This run uses the ASAP7 PDK with modified .lib files. The gates' delay, capacitance and power values were changed, so the results differ from those of the original ASAP7. The other PDK files (.lef, .gds, wire RC) are unchanged.

[config.mk]
export PLATFORM = asap7
export DESIGN_NAME = marquee_shifter
export DESIGN_NICKNAME = d
export VERILOG_FILES = /design/src/rtl/marquee_shifter.sv
export SDC_FILE = /design/constraint.sdc
export NUM_CORES = 1
export LEC_CHECK = 0
export ABC_AREA = 1
export BUFFER_PORTS_ARGS = -buffer_cell BUFx2_ASAP7_75t_R
export CAP_MARGIN = 30
export CELL_PAD_IN_SITES_DETAIL_PLACEMENT = 1
export CELL_PAD_IN_SITES_GLOBAL_PLACEMENT = 1
export CORE_ASPECT_RATIO = 1.2
export CORE_MARGIN = 1.5
export CORE_UTILIZATION = 30
export CORNER = WC
export DETAILED_ROUTE_END_ITERATION = 16
export HOLD_SLACK_MARGIN = 6.0
export PLACE_DENSITY = 0.61
export SLEW_MARGIN = 20
export SYNTH_ARGS = -nofsm -noshare
export SYNTH_HDL_FRONTEND = slang
export SYNTH_SLANG_ARGS = --single-unit
export TNS_END_PERCENT = 50
export WC_NLDM_LIB_FILES = /design/modified/asap7sc7p5t_AO_RVT_SS_nldm_211120.lib /design/modified/asap7sc7p5t_INVBUF_RVT_SS_nldm_220122.lib /design/modified/asap7sc7p5t_OA_RVT_SS_nldm_211120.lib /design/modified/asap7sc7p5t_SIMPLE_RVT_SS_nldm_211120.lib /design/modified/asap7sc7p5t_SEQ_RVT_SS_nldm_220123.lib
[constraint.sdc]
# times in ps, capacitances in fF
create_clock -name sys_clk_in -period 980 [get_ports sys_clk_in]
set_clock_uncertainty 20 [all_clocks]
set_input_delay 147 -clock sys_clk_in [delete_from_list [all_inputs] [get_ports sys_clk_in]]
set_output_delay 147 -clock sys_clk_in [all_outputs]
set_load 5 [all_outputs]
[src/rtl/marquee_shifter.sv]
// marquee_shifter: rotating-display engine that presents a moving window of a
// loaded pattern to the 7-segment scanner. It has a single clock domain, and
// the shift rate comes from an internal tick divider.
//
// Ports:
//   sys_clk_in  system clock, all logic on the rising edge
//   reset       asynchronous active-low reset
//   pause       1 = freeze the offset and the tick counter
//   mode        00 rotate left, 01 rotate right, 10 ping-pong, 11 one-shot
//   step        bits moved per tick, applied modulo WIDTH
//   load_valid  a new pattern is offered on binary_in
//   load_ready  the block can accept a pattern this cycle
//   binary_in   pattern to load
//   binary_out  rotl(data, offset)
//   window_out  top WIN_BITS of binary_out
//   offset      current rotate-left amount
//   tick_out    one-cycle pulse on each shift tick
//   done        one-shot scroll finished (level)
module marquee_shifter #(
   parameter int unsigned WIDTH    = 32,
   parameter int unsigned WIN_BITS = 16,
   parameter int unsigned STEP_W   = 5,
   parameter int unsigned DIV      = 100_000_000,
   parameter int unsigned OFF_W    = $clog2(WIDTH)
) (
   input  logic                sys_clk_in,
   input  logic                reset,
   input  logic                pause,
   input  logic [1:0]          mode,
   input  logic [STEP_W-1:0]   step,
   input  logic                load_valid,
   output logic                load_ready,
   input  logic [WIDTH-1:0]    binary_in,
   output logic [WIDTH-1:0]    binary_out,
   output logic [WIN_BITS-1:0] window_out,
   output logic [OFF_W-1:0]    offset,
   output logic                tick_out,
   output logic                done
);

   localparam int unsigned      CNT_W    = (DIV > 1) ? $clog2(DIV) : 1;
   localparam logic [OFF_W-1:0] MAXO     = OFF_W'(WIDTH - WIN_BITS);
   localparam logic [CNT_W-1:0] CNT_LAST = CNT_W'(DIV - 1);
   localparam logic [OFF_W:0]   WIDTH_X  = (OFF_W+1)'(WIDTH);

   typedef enum logic [1:0] {S_IDLE, S_RUN, S_HOLD, S_DONE} state_t;

   state_t             state_q, state_d;
   logic [WIDTH-1:0]   data_q, data_d;
   logic [OFF_W-1:0]   off_q, off_d;
   logic [CNT_W-1:0]   cnt_q, cnt_d;
   logic               dir_q, dir_d;
   logic               done_q, done_d;

   logic               tick;
   logic               accept;
   logic [OFF_W-1:0]   s;
   logic [OFF_W-1:0]   o_clamp;
   logic [OFF_W:0]     sum_w;
   logic [OFF_W:0]     sum_c;
   logic [OFF_W-1:0]   rot_l;
   logic [OFF_W-1:0]   rot_r;

   // Tick fires on the last count of a running, unpaused divider period.
   assign tick       = (state_q == S_RUN) && !pause && (cnt_q == CNT_LAST);
   assign tick_out   = tick;
   assign load_ready = !tick;
   assign accept     = load_valid && !tick;

   // Per-tick arithmetic, all kept inside 0..WIDTH-1.
   assign s       = OFF_W'(32'(step) % WIDTH);
   assign o_clamp = (off_q > MAXO) ? MAXO : off_q;
   assign sum_w   = {1'b0, off_q} + {1'b0, s};
   assign sum_c   = {1'b0, o_clamp} + {1'b0, s};
   assign rot_l   = (sum_w >= WIDTH_X) ? OFF_W'(sum_w - WIDTH_X) : OFF_W'(sum_w);
   assign rot_r   = (off_q >= s) ? (off_q - s)
                                 : OFF_W'(WIDTH_X - {1'b0, s} + {1'b0, off_q});

   // State and datapath registers.
   always_ff @(posedge sys_clk_in or negedge reset) begin
      if (!reset) begin
         state_q <= S_IDLE;
         data_q  <= '0;
         off_q   <= '0;
         cnt_q   <= '0;
         dir_q   <= 1'b0;
         done_q  <= 1'b0;
      end else begin
         state_q <= state_d;
         data_q  <= data_d;
         off_q   <= off_d;
         cnt_q   <= cnt_d;
         dir_q   <= dir_d;
         done_q  <= done_d;
      end
   end

   // Next-state logic: a tick consumes the cycle, otherwise a load wins.
   always_comb begin
      state_d = state_q;
      data_d  = data_q;
      off_d   = off_q;
      cnt_d   = cnt_q;
      dir_d   = dir_q;
      done_d  = done_q;

      if (tick) begin
         cnt_d = '0;
         unique case (mode)
            2'b00: off_d = rot_l;
            2'b01: off_d = rot_r;
            2'b10: begin
               if (!dir_q) begin
                  if (sum_c >= {1'b0, MAXO}) begin
                     off_d = MAXO;
                     dir_d = 1'b1;
                  end else begin
                     off_d = OFF_W'(sum_c);
                  end
               end else begin
                  if (o_clamp <= s) begin
                     off_d = '0;
                     dir_d = 1'b0;
                  end else begin
                     off_d = o_clamp - s;
                  end
               end
            end
            default: begin
               // A zero step never reaches the end, so the scroll never finishes.
               if ((sum_c >= {1'b0, MAXO}) && (s != '0)) begin
                  off_d   = MAXO;
                  state_d = S_DONE;
                  done_d  = 1'b1;
               end else begin
                  off_d = OFF_W'(sum_c);
               end
            end
         endcase
      end else if (accept) begin
         data_d  = binary_in;
         off_d   = '0;
         dir_d   = 1'b0;
         cnt_d   = '0;
         done_d  = 1'b0;
         state_d = ((state_q == S_IDLE) || (state_q == S_DONE) || !pause) ? S_RUN : S_HOLD;
      end else begin
         unique case (state_q)
            S_RUN: begin
               if (pause) state_d = S_HOLD;
               else       cnt_d   = cnt_q + CNT_W'(1);
            end
            S_HOLD: begin
               if (!pause) state_d = S_RUN;
            end
            default: ;
         endcase
      end
   end

   // Rotate left by the offset. An offset of zero passes the data straight through.
   assign binary_out = (off_q == '0) ? data_q
                     : ((data_q << off_q) | (data_q >> (WIDTH_X - {1'b0, off_q})));
   assign window_out = binary_out[WIDTH-1 -: WIN_BITS];
   assign offset     = off_q;
   assign done       = done_q;

endmodule

[asap7_excerpts/config.mk]
# From asap7/config.mk (excerpt)
# A value set with ?= is a default, which the design's own settings replace.
export DONT_USE_CELLS          = *x1p*_ASAP7* *xp*_ASAP7*
export DONT_USE_CELLS          += SDF* ICG*
export IO_PLACER_H             ?= M4
export IO_PLACER_V             ?= M5
export MIN_ROUTING_LAYER       ?= M2
export MIN_CLK_ROUTING_LAYER   ?= M4
export MAX_ROUTING_LAYER       ?= M7
[asap7_excerpts/tech.lef]
# From asap7/lef/asap7_tech_1x_201209.lef (excerpt)
LAYER M2
  TYPE ROUTING ;
  DIRECTION HORIZONTAL ;
  WIDTH 0.018 ;
  PITCH 0.045 0.036 ;
END M2
LAYER M3
  TYPE ROUTING ;
  DIRECTION VERTICAL ;
  PITCH 0.036 ;
  WIDTH 0.018 ;
END M3
LAYER M4
  TYPE ROUTING ;
  DIRECTION HORIZONTAL ;
  PITCH 0.048 ;
  WIDTH 0.024 ;
END M4
LAYER M5
  TYPE ROUTING ;
  DIRECTION VERTICAL ;
  PITCH 0.048 ;
  WIDTH 0.024 ;
END M5
LAYER M6
  TYPE ROUTING ;
  DIRECTION HORIZONTAL ;
  PITCH 0.064 ;
  WIDTH 0.032 ;
END M6
LAYER M7
  TYPE ROUTING ;
  DIRECTION VERTICAL ;
  PITCH 0.064 ;
  WIDTH 0.032 ;
  TYPE ROUTING ;
  DIRECTION VERTICAL ;
END M7
# From asap7/lef/asap7sc7p5t_28_R_1x_220121a.lef (excerpt)
SITE asap7sc7p5t
  CLASS CORE ;
  SIZE 0.054 BY 0.270 ;
END asap7sc7p5t
[asap7_excerpts/setRC.tcl]
# From asap7/setRC.tcl (excerpt)
# kohm/um and fF/um, for estimates until the routed wires are extracted.
set_layer_rc -layer M2 -resistance 4.62311E-02 -capacitance 1.84542E-01
set_layer_rc -layer M3 -resistance 3.63251E-02 -capacitance 1.53955E-01
set_layer_rc -layer M4 -resistance 2.03083E-02 -capacitance 1.89434E-01
set_layer_rc -layer M5 -resistance 1.93005E-02 -capacitance 1.71593E-01
set_layer_rc -layer M6 -resistance 1.18619E-02 -capacitance 1.76146E-01
set_layer_rc -layer M7 -resistance 1.25311E-02 -capacitance 1.47030E-01
set_wire_rc -signal -resistance 3.23151E-02 -capacitance 1.73323E-01
set_wire_rc -clock -resistance 5.13971E-02 -capacitance 1.44549E-01
[asap7_excerpts/modified/cells.lib]
/* Modified .lib (not the original ASAP7 values) */
/* Excerpt of the modified library that the flow read. It holds, for a selection of cell families,
   the type with the most instances after synthesis of the first run. It also covers part of the
   worst setup path after synthesis of the first run. Delay tables are given for some arcs of that
   path, cut to the rows and columns near its slews and loads. Where several tables fit an arc's
   edges, the slowest sets its delay; tables that set no delay on this path are left out. The other
   tables are samples, cut to their first index points. Units and nominal conditions, the same in
   each file, are given once. Other cells, attributes and tables are omitted. */
/* /design/modified/asap7sc7p5t_AO_RVT_SS_nldm_211120.lib (modified) */
library (asap7sc7p5t_AO_RVT_SS_nldm_211120) {
  delay_model : table_lookup;
  capacitive_load_unit (1,ff);
  leakage_power_unit : "1pW";
  time_unit : "1ps";
  voltage_unit : "1V";
  nom_voltage : 0.63;
  lu_table_template (delay_template_7x7_x1) {
    variable_1 : input_net_transition;
    variable_2 : total_output_net_capacitance;
  }
  power_lut_template (power_template_7x7_x1) {
    variable_1 : input_transition_time;
    variable_2 : total_output_net_capacitance;
  }
  cell (AO21x1_ASAP7_75t_R) {
    area : 0.08748;
    leakage_power () {
      value : 1292.41;
    }
    pin (Y) {
      direction : output;
      function : "(A1 * A2) + (B)";
      internal_power () {
        related_pin : "B";
        when : "(!A1 * !A2)";
        rise_power (power_template_7x7_x1) {
          index_1 ("5, 10");
          index_2 ("0.72, 1.44, 2.88");
          values ( \
            "0.0445864, 0.046049, 0.0471668", \
            "0.0432949, 0.0448141, 0.0460375" \
          );
        }
      }
    }
    pin (A1) {
      direction : input;
      capacitance : 0.478491;
    }
    pin (A2) {
      direction : input;
      capacitance : 0.491274;
    }
    pin (B) {
      direction : input;
      capacitance : 0.492101;
    }
  }
  cell (AOI21x1_ASAP7_75t_R) {
    area : 0.11664;
    pin (Y) {
      direction : output;
      function : "(!A1 * !B) + (!A2 * !B)";
      timing () {
        related_pin : "B";
        timing_sense : negative_unate;
        timing_type : combinational;
        when : "(A1 * !A2)";
        cell_fall (delay_template_7x7_x1) {
          index_1 ("40, 80");
          index_2 ("1.44, 2.88");
          values ( \
            "35.4538, 45.8485", \
            "48.5997, 63.0274" \
          );
        }
      }
    }
    pin (A1) {
      direction : input;
      capacitance : 0.957388;
    }
    pin (A2) {
      direction : input;
      capacitance : 0.823377;
    }
    pin (B) {
      direction : input;
      capacitance : 0.991706;
    }
  }
}
/* /design/modified/asap7sc7p5t_INVBUF_RVT_SS_nldm_220122.lib (modified) */
library (asap7sc7p5t_INVBUF_RVT_SS_nldm_211120) {
  lu_table_template (delay_template_7x7_x1) {
    variable_1 : input_net_transition;
    variable_2 : total_output_net_capacitance;
  }
  cell (BUFx2_ASAP7_75t_R) {
    area : 0.0729;
    leakage_power () {
      value : 1753.89;
    }
    pin (Y) {
      direction : output;
      function : "A";
    }
    pin (A) {
      direction : input;
      capacitance : 0.57741;
    }
  }
  cell (BUFx6f_ASAP7_75t_R) {
    area : 0.1458;
    pin (Y) {
      direction : output;
      function : "A";
      timing () {
        related_pin : "A";
        timing_sense : positive_unate;
        timing_type : combinational;
        cell_rise (delay_template_7x7_x1) {
          index_1 ("20, 40, 80, 160");
          index_2 ("5.76, 11.52, 23.04");
          values ( \
            "32.2342, 39.4309, 53.1503", \
            "39.3245, 46.6249, 60.3345", \
            "49.5612, 56.9652, 70.7286", \
            "64.0423, 71.6707, 85.4777" \
          );
        }
      }
    }
    pin (A) {
      direction : input;
      capacitance : 1.27593;
    }
  }
  cell (INVx1_ASAP7_75t_R) {
    area : 0.04374;
    leakage_power () {
      value : 777.874;
    }
    pin (Y) {
      direction : output;
      function : "!A";
      timing () {
        related_pin : "A";
        timing_sense : negative_unate;
        timing_type : combinational;
        cell_rise (delay_template_7x7_x1) {
          index_1 ("40, 80, 160");
          index_2 ("0.72, 1.44, 2.88, 5.76");
          values ( \
            "29.8482, 39.7028, 54.6206, 81.9133", \
            "39.5603, 53.2822, 73.8875, 104.397", \
            "51.8151, 70.8343, 99.6256, 142.407" \
          );
        }
      }
    }
    pin (A) {
      direction : input;
      capacitance : 0.648218;
    }
  }
}
/* /design/modified/asap7sc7p5t_OA_RVT_SS_nldm_211120.lib (modified) */
library (asap7sc7p5t_OA_RVT_SS_nldm_211120) {
  lu_table_template (delay_template_7x7_x1) {
    variable_1 : input_net_transition;
    variable_2 : total_output_net_capacitance;
  }
  cell (OA21x2_ASAP7_75t_R) {
    area : 0.10206;
    leakage_power () {
      value : 3893.26;
    }
    pin (Y) {
      direction : output;
      function : "(A1 * B) + (A2 * B)";
      timing () {
        related_pin : "A1";
        timing_sense : positive_unate;
        timing_type : combinational;
        cell_rise (delay_template_7x7_x1) {
          index_1 ("5, 10");
          index_2 ("1.44, 2.88, 5.76");
          values ( \
            "57.3749, 68.399, 87.6405", \
            "60.284, 71.3233, 90.5711" \
          );
        }
      }
    }
    pin (A1) {
      direction : input;
      capacitance : 0.595086;
    }
    pin (A2) {
      direction : input;
      capacitance : 0.629792;
    }
    pin (B) {
      direction : input;
      capacitance : 0.616665;
    }
  }
}
/* /design/modified/asap7sc7p5t_SIMPLE_RVT_SS_nldm_211120.lib (modified) */
library (asap7sc7p5t_SIMPLE_RVT_SS_nldm_211120) {
  lu_table_template (delay_template_7x7_x1) {
    variable_1 : input_net_transition;
    variable_2 : total_output_net_capacitance;
  }
  power_lut_template (power_template_7x7_x1) {
    variable_1 : input_transition_time;
    variable_2 : total_output_net_capacitance;
  }
  cell (AND2x4_ASAP7_75t_R) {
    area : 0.1458;
    pin (Y) {
      direction : output;
      function : "(A * B)";
      timing () {
        related_pin : "B";
        timing_sense : positive_unate;
        timing_type : combinational;
        cell_fall (delay_template_7x7_x1) {
          index_1 ("20, 40");
          index_2 ("2.88, 5.76");
          values ( \
            "45.3872, 51.858", \
            "55.2934, 61.5923" \
          );
        }
      }
    }
    pin (A) {
      direction : input;
      capacitance : 1.00045;
    }
    pin (B) {
      direction : input;
      capacitance : 0.960617;
    }
  }
  cell (AND3x1_ASAP7_75t_R) {
    area : 0.08748;
    leakage_power () {
      value : 1869.67;
    }
    pin (Y) {
      direction : output;
      function : "(A * B * C)";
    }
    pin (A) {
      direction : input;
      capacitance : 0.576101;
    }
    pin (B) {
      direction : input;
      capacitance : 0.53669;
    }
    pin (C) {
      direction : input;
      capacitance : 0.53586;
    }
  }
  cell (FAx1_ASAP7_75t_R) {
    area : 0.20412;
    leakage_power () {
      value : 3966.22;
    }
    pin (CON) {
      direction : output;
      function : "(!A * !B) + (!A * !CI) + (!B * !CI)";
      timing () {
        related_pin : "CI";
        timing_sense : negative_unate;
        timing_type : combinational;
        when : "(A * !B)";
        cell_fall (delay_template_7x7_x1) {
          index_1 ("40, 80");
          index_2 ("0.72, 1.44, 2.88");
          values ( \
            "45.3023, 54.7097, 72.7305", \
            "59.8967, 72.1585, 93.05" \
          );
        }
      }
    }
    pin (SN) {
      direction : output;
      function : "(A * B * !CI) + (A * !B * CI) + (!A * B * CI) + (!A * !B * !CI)";
    }
    pin (A) {
      direction : input;
      capacitance : 1.95045;
    }
    pin (B) {
      direction : input;
      capacitance : 2.13413;
    }
    pin (CI) {
      direction : input;
      capacitance : 1.61948;
    }
  }
  cell (NAND2x1_ASAP7_75t_R) {
    area : 0.08748;
    leakage_power () {
      value : 1183.08;
    }
    pin (Y) {
      direction : output;
      function : "(!A) + (!B)";
      internal_power () {
        related_pin : "B";
        rise_power (power_template_7x7_x1) {
          index_1 ("5, 10");
          index_2 ("0.72, 1.44");
          values ( \
            "0.0805137, 0.083032", \
            "0.077207, 0.0803603" \
          );
        }
      }
    }
    pin (A) {
      direction : input;
      capacitance : 1.08213;
    }
    pin (B) {
      direction : input;
      capacitance : 1.0816;
    }
  }
  cell (NAND2x2_ASAP7_75t_R) {
    area : 0.1458;
    pin (Y) {
      direction : output;
      function : "(!A) + (!B)";
      timing () {
        related_pin : "A";
        timing_sense : negative_unate;
        timing_type : combinational;
        cell_rise (delay_template_7x7_x1) {
          index_1 ("20, 40, 80, 160");
          index_2 ("2.88, 5.76, 11.52");
          values ( \
            "35.1702, 48.4155, 74.7964", \
            "45.7255, 59.2712, 85.5152", \
            "61.6936, 79.1436, 106.433", \
            "83.9411, 107.661, 144.896" \
          );
        }
      }
    }
    pin (A) {
      direction : input;
      capacitance : 2.09573;
    }
    pin (B) {
      direction : input;
      capacitance : 2.23581;
    }
  }
  cell (NOR2x1_ASAP7_75t_R) {
    area : 0.08748;
    leakage_power () {
      value : 1352.53;
    }
    pin (Y) {
      direction : output;
      function : "(!A * !B)";
    }
    pin (A) {
      direction : input;
      capacitance : 0.977813;
    }
    pin (B) {
      direction : input;
      capacitance : 0.99388;
    }
  }
  cell (NOR2x2_ASAP7_75t_R) {
    area : 0.1458;
    pin (Y) {
      direction : output;
      function : "(!A * !B)";
      timing () {
        related_pin : "B";
        timing_sense : negative_unate;
        timing_type : combinational;
        cell_rise (delay_template_7x7_x1) {
          index_1 ("10, 20, 40, 80");
          index_2 ("1.44, 2.88, 5.76");
          values ( \
            "21.7623, 29.364, 44.1231", \
            "26.3514, 33.9389, 48.6932", \
            "32.7735, 42.7813, 58.6889", \
            "40.545, 54.009, 75.3769" \
          );
        }
      }
    }
    pin (A) {
      direction : input;
      capacitance : 1.88254;
    }
    pin (B) {
      direction : input;
      capacitance : 2.00431;
    }
  }
  cell (OR2x6_ASAP7_75t_R) {
    area : 0.17496;
    pin (Y) {
      direction : output;
      function : "(A) + (B)";
      timing () {
        related_pin : "A";
        timing_sense : positive_unate;
        timing_type : combinational;
        cell_rise (delay_template_7x7_x1) {
          index_1 ("20, 40, 80");
          index_2 ("2.88, 5.76, 11.52");
          values ( \
            "38.4827, 43.4269, 51.9001", \
            "47.1297, 52.0443, 60.4075", \
            "61.1611, 66.315, 74.8829" \
          );
        }
      }
    }
    pin (A) {
      direction : input;
      capacitance : 1.00633;
    }
    pin (B) {
      direction : input;
      capacitance : 0.991163;
    }
  }
  cell (OR3x1_ASAP7_75t_R) {
    area : 0.08748;
    leakage_power () {
      value : 1562.26;
    }
    pin (Y) {
      direction : output;
      function : "(A) + (B) + (C)";
    }
    pin (A) {
      direction : input;
      capacitance : 0.58213;
    }
    pin (B) {
      direction : input;
      capacitance : 0.541557;
    }
    pin (C) {
      direction : input;
      capacitance : 0.542109;
    }
  }
  cell (TIEHIx1_ASAP7_75t_R) {
    area : 0.04374;
    leakage_power () {
      value : 1.10595;
    }
    pin (H) {
      direction : output;
      function : "1";
    }
  }
  cell (XOR2x2_ASAP7_75t_R) {
    area : 0.16038;
    leakage_power () {
      value : 3061.12;
    }
    pin (Y) {
      direction : output;
      function : "(A * !B) + (!A * B)";
      timing () {
        related_pin : "A";
        timing_sense : positive_unate;
        timing_type : combinational;
        when : "!B";
        cell_rise (delay_template_7x7_x1) {
          index_1 ("5, 10, 20");
          index_2 ("1.44, 2.88");
          values ( \
            "51.1866, 60.6477", \
            "53.4437, 62.8845", \
            "57.3317, 66.7722" \
          );
        }
      }
    }
    pin (A) {
      direction : input;
      capacitance : 0.745584;
    }
    pin (B) {
      direction : input;
      capacitance : 0.793017;
    }
  }
}
/* /design/modified/asap7sc7p5t_SEQ_RVT_SS_nldm_220123.lib (modified) */
library (asap7sc7p5t_SEQ_RVT_SS_nldm_220123) {
  lu_table_template (delay_template_7x7) {
    variable_1 : input_net_transition;
    variable_2 : total_output_net_capacitance;
  }
  power_lut_template (passive_power_template_7x1) {
    variable_1 : input_transition_time;
  }
  cell (DFFASRHQNx1_ASAP7_75t_R) {
    area : 0.37908;
    leakage_power () {
      value : 4004.39;
    }
    pin (QN) {
      direction : output;
      function : "IQN";
      timing () {
        related_pin : "CLK";
        timing_sense : non_unate;
        timing_type : rising_edge;
        cell_rise (delay_template_7x7) {
          index_1 ("5, 10, 20");
          index_2 ("0.72, 1.44");
          values ( \
            "79.9358, 88.5544", \
            "81.8883, 90.5225", \
            "85.8297, 94.4722" \
          );
        }
      }
    }
    pin (CLK) {
      direction : input;
      capacitance : 0.433982;
      internal_power () {
        when : "(!D * !RESETN * !SETN * !QN)";
        rise_power (passive_power_template_7x1) {
          index_1 ("5, 10, 20");
          values ( \
            "0.169814, 0.168557, 0.166565" \
          );
        }
      }
    }
    pin (D) {
      direction : input;
      capacitance : 0.527811;
    }
    pin (RESETN) {
      direction : input;
      capacitance : 0.704025;
    }
    pin (SETN) {
      direction : input;
      capacitance : 1.02641;
    }
    ff (IQN,IQNN) {
      clear : "!SETN";
      clocked_on : "CLK";
      next_state : "!D";
      preset : "!RESETN";
    }
  }
}
(results with the modified .lib)
Use of the excerpt's cells after synthesis of the first run
{ "synth_cell_usage": {"columns": ["cell", "n", "total_area_um2"], "rows": [
  ["NAND2x1", 133, 11.635],
  ["AO21x1", 130, 11.372],
  ["INVx1", 114, 4.986],
  ["NOR2x1", 113, 9.885],
  ["AND3x1", 106, 9.273],
  ["AOI21x1", 94, 10.964],
  ["BUFx2", 71, 5.176],
  ["DFFASRHQNx1", 68, 25.777],
  ["OR3x1", 61, 5.336],
  ["OA21x2", 39, 3.980],
  ["XOR2x2", 11, 1.764],
  ["NAND2x2", 7, 1.021],
  ["FAx1", 5, 1.021],
  ["BUFx6f", 3, 0.437],
  ["OR2x6", 2, 0.350],
  ["NOR2x2", 2, 0.292],
  ["AND2x4", 1, 0.146],
  ["TIEHIx1", 1, 0.044],
  ["other types (25)", 208, 22.934],
  ["all cells", 1169, 126.394]
]} }

Worst setup path after synthesis of the first run, arc by arc
No wires, ideal clock.
{ "synth_path_start": {"path_type": "reg2reg", "launch_clk_at_ps": 0.0} }
{ "synth_path_arcs": {"columns": ["cell", "arc", "edge_in_out", "in_slew_ps", "fanout", "load_fF", "cell_delay_ps"], "rows": [
  ["DFFASRHQNx1", "CLK -> QN", "rise -> rise", 0.0, 1, 1.28, 84.6],
  ["BUFx6f", "A -> Y", "rise -> rise", 41.3, 9, 8.14, 42.7],
  ["BUFx3", "A -> Y", "rise -> rise", 28.1, 10, 9.28, 51.9],
  ["BUFx2", "A -> Y", "rise -> rise", 53.9, 10, 7.37, 65.3],
  ["BUFx2", "A -> Y", "rise -> rise", 62.7, 10, 7.51, 68.3],
  ["NOR2x1", "A -> Y", "rise -> fall", 63.9, 1, 0.65, 44.9],
  ["INVx1", "A -> Y", "fall -> rise", 44.5, 2, 2.19, 49.3],
  ["FAx1", "CI -> CON", "rise -> fall", 62.0, 2, 1.73, 68.2],
  ["NAND2x1", "B -> Y", "fall -> rise", 102.4, 2, 1.78, 65.8],
  ["AOI21x1", "B -> Y", "rise -> fall", 76.6, 1, 2.02, 53.2],
  ["NAND2x2", "A -> Y", "fall -> rise", 72.8, 3, 3.31, 61.3],
  ["AOI21x1", "A2 -> Y", "rise -> fall", 70.8, 1, 1.24, 40.3],
  ["INVx2", "A -> Y", "fall -> rise", 56.9, 1, 2.24, 38.7],
  ["NAND2x2", "B -> Y", "rise -> fall", 46.0, 4, 2.70, 32.7],
  ["OR2x6", "B -> Y", "fall -> fall", 39.0, 4, 2.98, 57.0],
  ["AND2x4", "B -> Y", "fall -> fall", 21.8, 4, 5.00, 51.0],
  ["NOR2x2", "B -> Y", "fall -> rise", 29.1, 5, 4.06, 44.2],
  ["OR2x6", "A -> Y", "rise -> rise", 61.5, 2, 4.47, 57.5],
  ["NAND2x2", "B -> Y", "rise -> fall", 25.3, 1, 2.23, 24.1],
  ["NAND2x2", "B -> Y", "fall -> rise", 32.6, 1, 0.53, 24.8]
]} }
{ "synth_capture": {"arrival_ps": 1026.1, "t_required_ps": 918.7, "path_slack_ps": -107.4} }

(results with the modified .lib)
==> load_flow_metrics.sql, run 1 <==
INSERT INTO impl_metrics (metric_group, metric, value, unit) VALUES
('status', 'run_status', 'finished with violations', ''),
('status', 'failed_checks', 'negative setup slack', ''),
('place', 'place.detailed.instances', '1534', ''),
('synth', 'ys_seq_area_share', '20.39', '%'),
('setup_path', 'r2r-start', 'offset[0]', ''),
('floorplanning', 'die_h', '25.48', 'um'),
('place', 'placement.cell_area', '144.7', 'um2'),
('floorplanning', 'pin_count', '99', ''),
('clock_tree', 'cts.clk_slew.worst_paths', '23', 'ps'),
('global_routing', 'grt_first_pass_wirelength', '5.828', 'mm'),
('timing', 'finalCriticalPeriod', '1009', 'ps'),
('floorplanning', 'initial_core_util', '30.55', '%'),
('timing', 'fin_crit_sh', '102.9', '%'),
('timing', 'setup_repair_after_global_routing_missed_its_margin', 'yes', ''),
('timing', 'fin_worst_hold_slack', '50.11', 'ps'),
('final_layout', 'finalInstanceArea', '156.2', 'um2'),
('detailed_routing', 'postRouteWirelength', '3.919', 'mm'),
('timing', 'timing.max_slew.rel_slack', '29.94', '%'),
('global_routing', 'first_global_vias', '10267', ''),
('job', 'max_cap_violations', '0', ''),
('clock_tree', 'cts_num_sinks', '68', ''),
('final_layout', 'most_common_cell_after_layout_fill_and_taps_aside', 'BUFx2_ASAP7_75t_R', ''),
('setup_path', 'critPathRequiredTime', '813', 'ps'),
('setup_path', 'crit_fanout', '11', ''),
('timing', 'achievable-frequency', '0.9915', 'GHz'),
('clock_tree', 'clock-root-buffer', 'BUFx8_ASAP7_75t_R', ''),
('power_and_ir_drop', 'static-leakage-power', '2029', 'nW'),
('clock_tree', 'clock_path_buffers', '2', ''),
('worst_hold_path', 'hold_path.class', 'input port to async pin', ''),
('setup_path', 'critical_register_to_register_path_endpoint', 'state_q[1]', ''),
('detailed_routing', 'drcViolationCount', '0', ''),
('final_layout', 'post_route_cells_drive_above_1_share', '34.49', '%'),
('floorplanning', 'coreArea', '413.7', 'um2'),
('synth', 'synthesis.yosys.warnings', '1', ''),
('timing', 'setup_tns', '-799.4', 'ps'),
('timing', 'report.final.setup_viol', '50', ''),
('setup_path', 'r2r.worst_path.cells', '18', ''),
('clock_tree', 'cts_tree', 'done', ''),
('floorplanning', 'die_ar', '553.9', 'um2'),
('setup_path', 'rrSetupSlack', '-13', 'ps'),
('setup_path', 'timing.setup.critical_path_class', 'flop to output port', ''),
('setup_path', 'cp-start-kind', 'flop', ''),
('floorplanning', 'num_rows', '82', ''),
('global_routing', 'all_layer_gr_usage', '8.324', '%'),
('place', 'port_buffers', '98', ''),
('detailed_routing', 'route.detailed.wl_per_inst', '2.446', 'um'),
('synth', 'avgSynthCellArea', '0.1081', 'um2'),
('place', 'finalWeightedCongestion', '0.5883', ''),
('power_and_ir_drop', 'power.ir.vdd_worst', '469.2', 'uV'),
('final_layout', 'n_antenna_cell', '0', ''),
('final_layout', 'fin_util', '37.76', '%'),
('setup_path', 'cp_data_arrival_time', '842', 'ps'),
('detailed_routing', 'antenna_violating_nets_post_route', '0', ''),
('detailed_routing', 'first_pass_iters', '4', ''),
('clock_tree', 'cts_made_buffers', '9', ''),
('detailed_routing', 'route.vias.total', '11228', ''),
('detailed_routing', 'drt_iter0_markers', '207', ''),
('final_layout', 'final_cell_mix', 'BUFx2_ASAP7_75t_R (165), NAND2x1_ASAP7_75t_R (122), AO21x1_ASAP7_75t_R (122), INVx1_ASAP7_75t_R (107), AND3x1_ASAP7_75t_R (105)', ''),
('clock_tree', 'insertion_delay', '87', 'ps'),
('final_layout', 'synthToLayoutAreaGrowth', '23.57', '%'),
('power_and_ir_drop', 'power_density', '1114', 'nW/um2'),
('synth', 'synthesis.area', '126.4', 'um2'),
('timing', 'report.final.hold_viol_count', '0', ''),
('timing', 'timing.final.ws_setup', '-28.56', 'ps'),
('synth', 'yosys.cell_types.count', '43', ''),
('synth', 'synthesis.instances', '1169', ''),
('floorplanning', 'die-width', '21.74', 'um'),
('place', 'hpwl', '3.163', 'mm'),
('final_layout', 'post_layout_nonfiller_instances', '1602', ''),
('detailed_routing', 'via_per_inst', '7.009', ''),
('synth', 'synth_seq_cells', '68', ''),
('clock_tree', 'h-tree-depth', '3', ''),
('global_routing', 'grt_remaining_overflow', '0', ''),
('clock_tree', 'cts.hold.buffers_added', '0', ''),
('global_routing', 'maximum_number_of_pins_on_one_net_before_global_route_repair', '46', ''),
('timing', 'maxSlewViolCount', '0', ''),
('setup_path', 'timing.critical_path.to_type', 'output port', ''),
('timing', 'tightest_slew', '224.2', 'ps'),
('final_layout', 'final_nets', '1481', '');
metrics by stage:
stage	setup WS, ps	power (mW)
floorplan	-10.72	0.1070
finish	-28.56	0.1740
global route	-58.82	0.1822
CTS	-28.00	0.1737
detailed placement	-5.398	0.1270
global placement	9.874	0.1263
synthesized netlist by cell type, drive strengths merged:
master     instances  share of area (%)
BUF               82                5.0
AND3             107                7.4
OR4               15                1.2
XOR2              11                1.4
AOI221             5               0.81
OA21              39                3.1
AO21             131                9.1
NAND2            140                 10
XNOR2              5               0.63
NOR3               4               0.61
TIEHI              1              0.035
NOR2             115                8.1
OR5                2               0.18
AND2              65                4.5
AOI21             94                8.7
INV              126                4.6
FA                 5               0.81
AOI22             10                1.2
OAI22              1               0.12
OR3               61                4.2
NAND3             12                1.6
AOI211             2               0.28
DFFASRHQN         68                 20
OAI21             37                3.4
AO221              1               0.12
AO32               1              0.092
OA211              5               0.46
AND4               5               0.40
OR2               18                1.4
AO22               1               0.10
cell families (layout without fill, tap and decap cells):
| logic type | after synthesis | after routing | synth area share (%) |
|---|---|---|---|
| AO/OA/AOI/OAI | 327 | 327 | 27.44 |
| XOR/XNOR | 16 | 16 | 2.030 |
| adder cells (fa/ha/maj) | 5 | 5 | 0.8075 |
| buffers and inverters | 208 | 410 | 9.620 |
| flip-flops | 68 | 68 | 20.39 |
| other | 1 | 68 | 0.03461 |
| AND/OR/NAND/NOR | 544 | 544 | 39.67 |
worst max path at each step:
stage	startpoint	end	depth (start not counted)
floorplan	offset[1]	window_out[2]	11
global placement	step[0]	state_q[0]	17
detailed placement	step[0]	state_q[0]	17
CTS	offset[0]	window_out[15]	13
global route	offset[0]	binary_out[22]	12
finish	offset[0]	binary_out[10]	13
state kept, by name, summed over array words and instances, names as in the netlist:
signal   count
cnt_q       27
data_q      32
dir_q        1
done         1
offset       5
state_q      2
critical path: stages, from the launching register on:
cell                     delay (ps)
DFFASRHQNx1_ASAP7_75t_R         108
BUFx2_ASAP7_75t_R                45
XOR2x2_ASAP7_75t_R               66
BUFx6f_ASAP7_75t_R               46
INVx4_ASAP7_75t_R                45
AND3x1_ASAP7_75t_R               65
AO21x1_ASAP7_75t_R               61
NOR2x1_ASAP7_75t_R               52
OR3x1_ASAP7_75t_R                74
NAND3x1_ASAP7_75t_R              44
AOI21x1_ASAP7_75t_R              32
INVx1_ASAP7_75t_R                40
NAND2x1_ASAP7_75t_R              26
BUFx3_ASAP7_75t_R                44
what timing repair did:
action                                  in CTS  in global routing
endpoints found under the setup margin      48                 56
cloned                                       8                  1
setup buffers                               30                 11
resized for setup                          108                 49
pin swaps                                   48                 48
layout make-up:
| cell class | instances | area [um2] |
|---|---|---|
| multi-input cells | 892 | 90.25 |
| clock buffers | 15 | 2.216 |
| flip-flops and latches | 68 | 25.78 |
| tie cells | 68 | 2.974 |
| repair inverters | 3 | 0.2479 |
| fillers | 2754 | 257.5 |
| well taps | 164 | 4.782 |
| inverters | 126 | 6.094 |
| clock inverters | 1 | 0.07290 |
| repair buffers | 265 | 23.77 |
layer usage:
| metal | up-vias | track usage, % | wire length, um |
|---|---|---|---|
| M2 | 6393 | 18.57 | 1566 |
| M4 | 60 | 1.249 | 211 |
| M7 | - | 0 | 0 |
| M3 | 434 | 18.47 | 2055 |
| M6 | 0 | 0 | 0 |
| M5 | 2 | 1.679 | 85 |
| M1 | 4339 | - | - |
power breakdown:
group,total (mW),internal [mW],switching (mW)
clock network,0.0435,0.0198,0.0237
logic,0.0873,0.0276,0.0578
registers,0.0432,0.0389,0.00412
No activity file was read; power rests on OpenSTA's default activity.
==> inputs of run 2 (changes only) <==
--- a/config.mk
+++ b/config.mk
@@ -14,9 +14,11 @@
 export CORE_MARGIN = 1.5
 export CORE_UTILIZATION = 30
 export CORNER = WC
+export CTS_BUF_LIST = BUFx4_ASAP7_75t_R
 export DETAILED_ROUTE_END_ITERATION = 16
 export HOLD_SLACK_MARGIN = 6.0
 export PLACE_DENSITY = 0.61
+export SKIP_CTS_REPAIR_TIMING = 1
 export SLEW_MARGIN = 20
 export SYNTH_ARGS = -nofsm -noshare
 export SYNTH_HDL_FRONTEND = slang
(results with the modified .lib)
==> load_flow_metrics.sql, run 2 (synthesized netlist as in run 1, its figures left out) <==
INSERT INTO impl_metrics (metric_group, metric, value, unit) VALUES
('power_and_ir_drop', 'static-leakage-power', '1845', 'nW'),
('global_routing', 'grt_remaining_overflow', '0', ''),
('timing', 'setup_repair_after_global_routing_missed_its_margin', 'yes', ''),
('timing', 'fin_worst_hold_slack', '27.42', 'ps'),
('floorplanning', 'die_h', '25.48', 'um'),
('clock_tree', 'cts.clk_slew.worst_paths', '35', 'ps'),
('timing', 'setup_tns', '-2588', 'ps'),
('setup_path', 'crit_fanout', '18', ''),
('status', 'run_status', 'finished with violations', ''),
('clock_tree', 'clock_path_buffers', '2', ''),
('detailed_routing', 'drt_iter0_markers', '149', ''),
('status', 'failed_checks', 'negative setup slack', ''),
('global_routing', 'grt_first_pass_wirelength', '5.624', 'mm'),
('place', 'hpwl', '3.163', 'mm'),
('place', 'placement.cell_area', '144.7', 'um2'),
('clock_tree', 'insertion_delay', '105', 'ps'),
('clock_tree', 'cts_made_buffers', '9', ''),
('detailed_routing', 'postRouteWirelength', '3.789', 'mm'),
('timing', 'report.final.hold_viol_count', '0', ''),
('setup_path', 'critPathRequiredTime', '813', 'ps'),
('detailed_routing', 'antenna_violating_nets_post_route', '0', ''),
('floorplanning', 'pin_count', '99', ''),
('place', 'place.detailed.instances', '1534', ''),
('final_layout', 'post_layout_nonfiller_instances', '1566', ''),
('setup_path', 'timing.critical_path.to_type', 'output port', ''),
('clock_tree', 'cts_num_sinks', '68', ''),
('timing', 'maxSlewViolCount', '0', ''),
('detailed_routing', 'route.detailed.wl_per_inst', '2.420', 'um'),
('final_layout', 'most_common_cell_after_layout_fill_and_taps_aside', 'BUFx2_ASAP7_75t_R', ''),
('power_and_ir_drop', 'power.ir.vdd_worst', '345.5', 'uV'),
('final_layout', 'post_route_cells_drive_above_1_share', '31.10', '%'),
('timing', 'report.final.setup_viol', '48', ''),
('detailed_routing', 'drcViolationCount', '0', ''),
('place', 'place_ws', '-5.398', 'ps'),
('clock_tree', 'cts_tree', 'done', ''),
('global_routing', 'maximum_number_of_pins_on_one_net_before_global_route_repair', '46', ''),
('detailed_routing', 'via_per_inst', '7.015', ''),
('power_and_ir_drop', 'power_density', '1078', 'nW/um2'),
('place', 'port_buffers', '98', ''),
('setup_path', 'cp_data_arrival_time', '887', 'ps'),
('place', 'finalWeightedCongestion', '0.5883', ''),
('detailed_routing', 'route.vias.total', '10986', ''),
('timing', 'fin_crit_sh', '107.6', '%'),
('final_layout', 'final_nets', '1445', ''),
('setup_path', 'rrSetupSlack', '39', 'ps'),
('timing', 'finalCriticalPeriod', '1054', 'ps'),
('final_layout', 'final_cell_mix', 'BUFx2_ASAP7_75t_R (177), NAND2x1_ASAP7_75t_R (128), AO21x1_ASAP7_75t_R (123), NOR2x1_ASAP7_75t_R (112), INVx1_ASAP7_75t_R (110)', ''),
('setup_path', 'timing.setup.critical_path_class', 'flop to output port', ''),
('floorplanning', 'coreArea', '413.7', 'um2'),
('timing', 'timing.max_slew.rel_slack', '29.75', '%'),
('final_layout', 'n_antenna_cell', '0', ''),
('clock_tree', 'clock-root-buffer', 'BUFx4_ASAP7_75t_R', ''),
('clock_tree', 'h-tree-depth', '3', ''),
('detailed_routing', 'first_pass_iters', '4', ''),
('setup_path', 'cp-start-kind', 'flop', ''),
('timing', 'tightest_slew', '224.8', 'ps'),
('job', 'max_cap_violations', '0', ''),
('global_routing', 'all_layer_gr_usage', '7.993', '%'),
('timing', 'timing.final.ws_setup', '-74.00', 'ps'),
('global_routing', 'first_global_vias', '9934', ''),
('floorplanning', 'die-width', '21.74', 'um'),
('final_layout', 'finalInstanceArea', '149.3', 'um2'),
('final_layout', 'synthToLayoutAreaGrowth', '18.11', '%'),
('floorplanning', 'die_ar', '553.9', 'um2'),
('floorplanning', 'num_rows', '82', ''),
('final_layout', 'largest_register_ff_count', '32', ''),
('timing', 'achievable-frequency', '0.9488', 'GHz'),
('worst_hold_path', 'hold_path.class', 'input port to async pin', ''),
('floorplanning', 'initial_core_util', '30.55', '%'),
('final_layout', 'largest-register', 'data_q', '');
==> run 2: cell count changes in the layout (fill, tap and decap cells not counted), sizes merged <==
cell     change
CKINVDC      +1
BUF         -37
==> run 2: layout make-up <==
cell class	instances	area, um2
Sequential cell	68	25.78
Clock buffer	13	1.327
Tie cell	68	2.974
Inverter	126	6.240
Timing Repair inverter	2	0.1166
Clock inverter	3	0.1604
Timing Repair Buffer	230	18.84
Multi-Input combinational cell	892	89.07
Fill cell	2732	264.4
Tap cell	164	4.782
==> run 2: path summary, 6_finish.rpt <==
check | start | endpoint | cells past startpoint
max in group asynchronous | reset | cnt_q[23] | 4
hold / removal | reset | data_q[9] | 1
min in group sys_clk_in | binary_in[30] | data_q[30] | 2
setup reg to reg | offset[0] | state_q[0] | 16
setup / recovery | offset[0] | window_out[7] | 11
hold reg to reg | done | done | 1
==> run 2: through the flow <==
step	total power [mW]	utilization, %
after CTS	0.1609	35.34
final	0.1609	36.09
after floorplan	0.1070	-
after detailed placement	0.1270	34.99
after global placement	0.1263	34.99
after global routing	0.1692	36.09
==> run 2: per-layer routing <==
metal  up-vias  wire length, um  global-route usage, %
M7           -                0                      0
M2        6242             1559                  18.30
M6           0                0                      0
M1        4267                -                      -
M4          55              204                  1.180
M5           2               80                  1.621
M3         420             1944                  17.34
==> run 2: where the power goes <==
group	internal, mW	switching (mW)	total, mW	leakage [nW]
logic	0.0261	0.0566	0.0844	1680
registers	0.0387	0.00374	0.0426	142
clock network	0.0114	0.0224	0.0339	21.9
total	0.0763	0.0828	0.161	1850
==> run 2: worst max-delay path, stage by stage, from the launching register on <==
cell	delay, ps
DFFASRHQNx1_ASAP7_75t_R	126
BUFx10_ASAP7_75t_R	66
BUFx6f_ASAP7_75t_R	51
NAND2x2_ASAP7_75t_R	38
OA21x2_ASAP7_75t_R	86
NOR2x1_ASAP7_75t_R	33
AO21x1_ASAP7_75t_R	77
AO21x1_ASAP7_75t_R	73
AND2x2_ASAP7_75t_R	55
AO21x1_ASAP7_75t_R	55
OR3x1_ASAP7_75t_R	63
BUFx2_ASAP7_75t_R	51
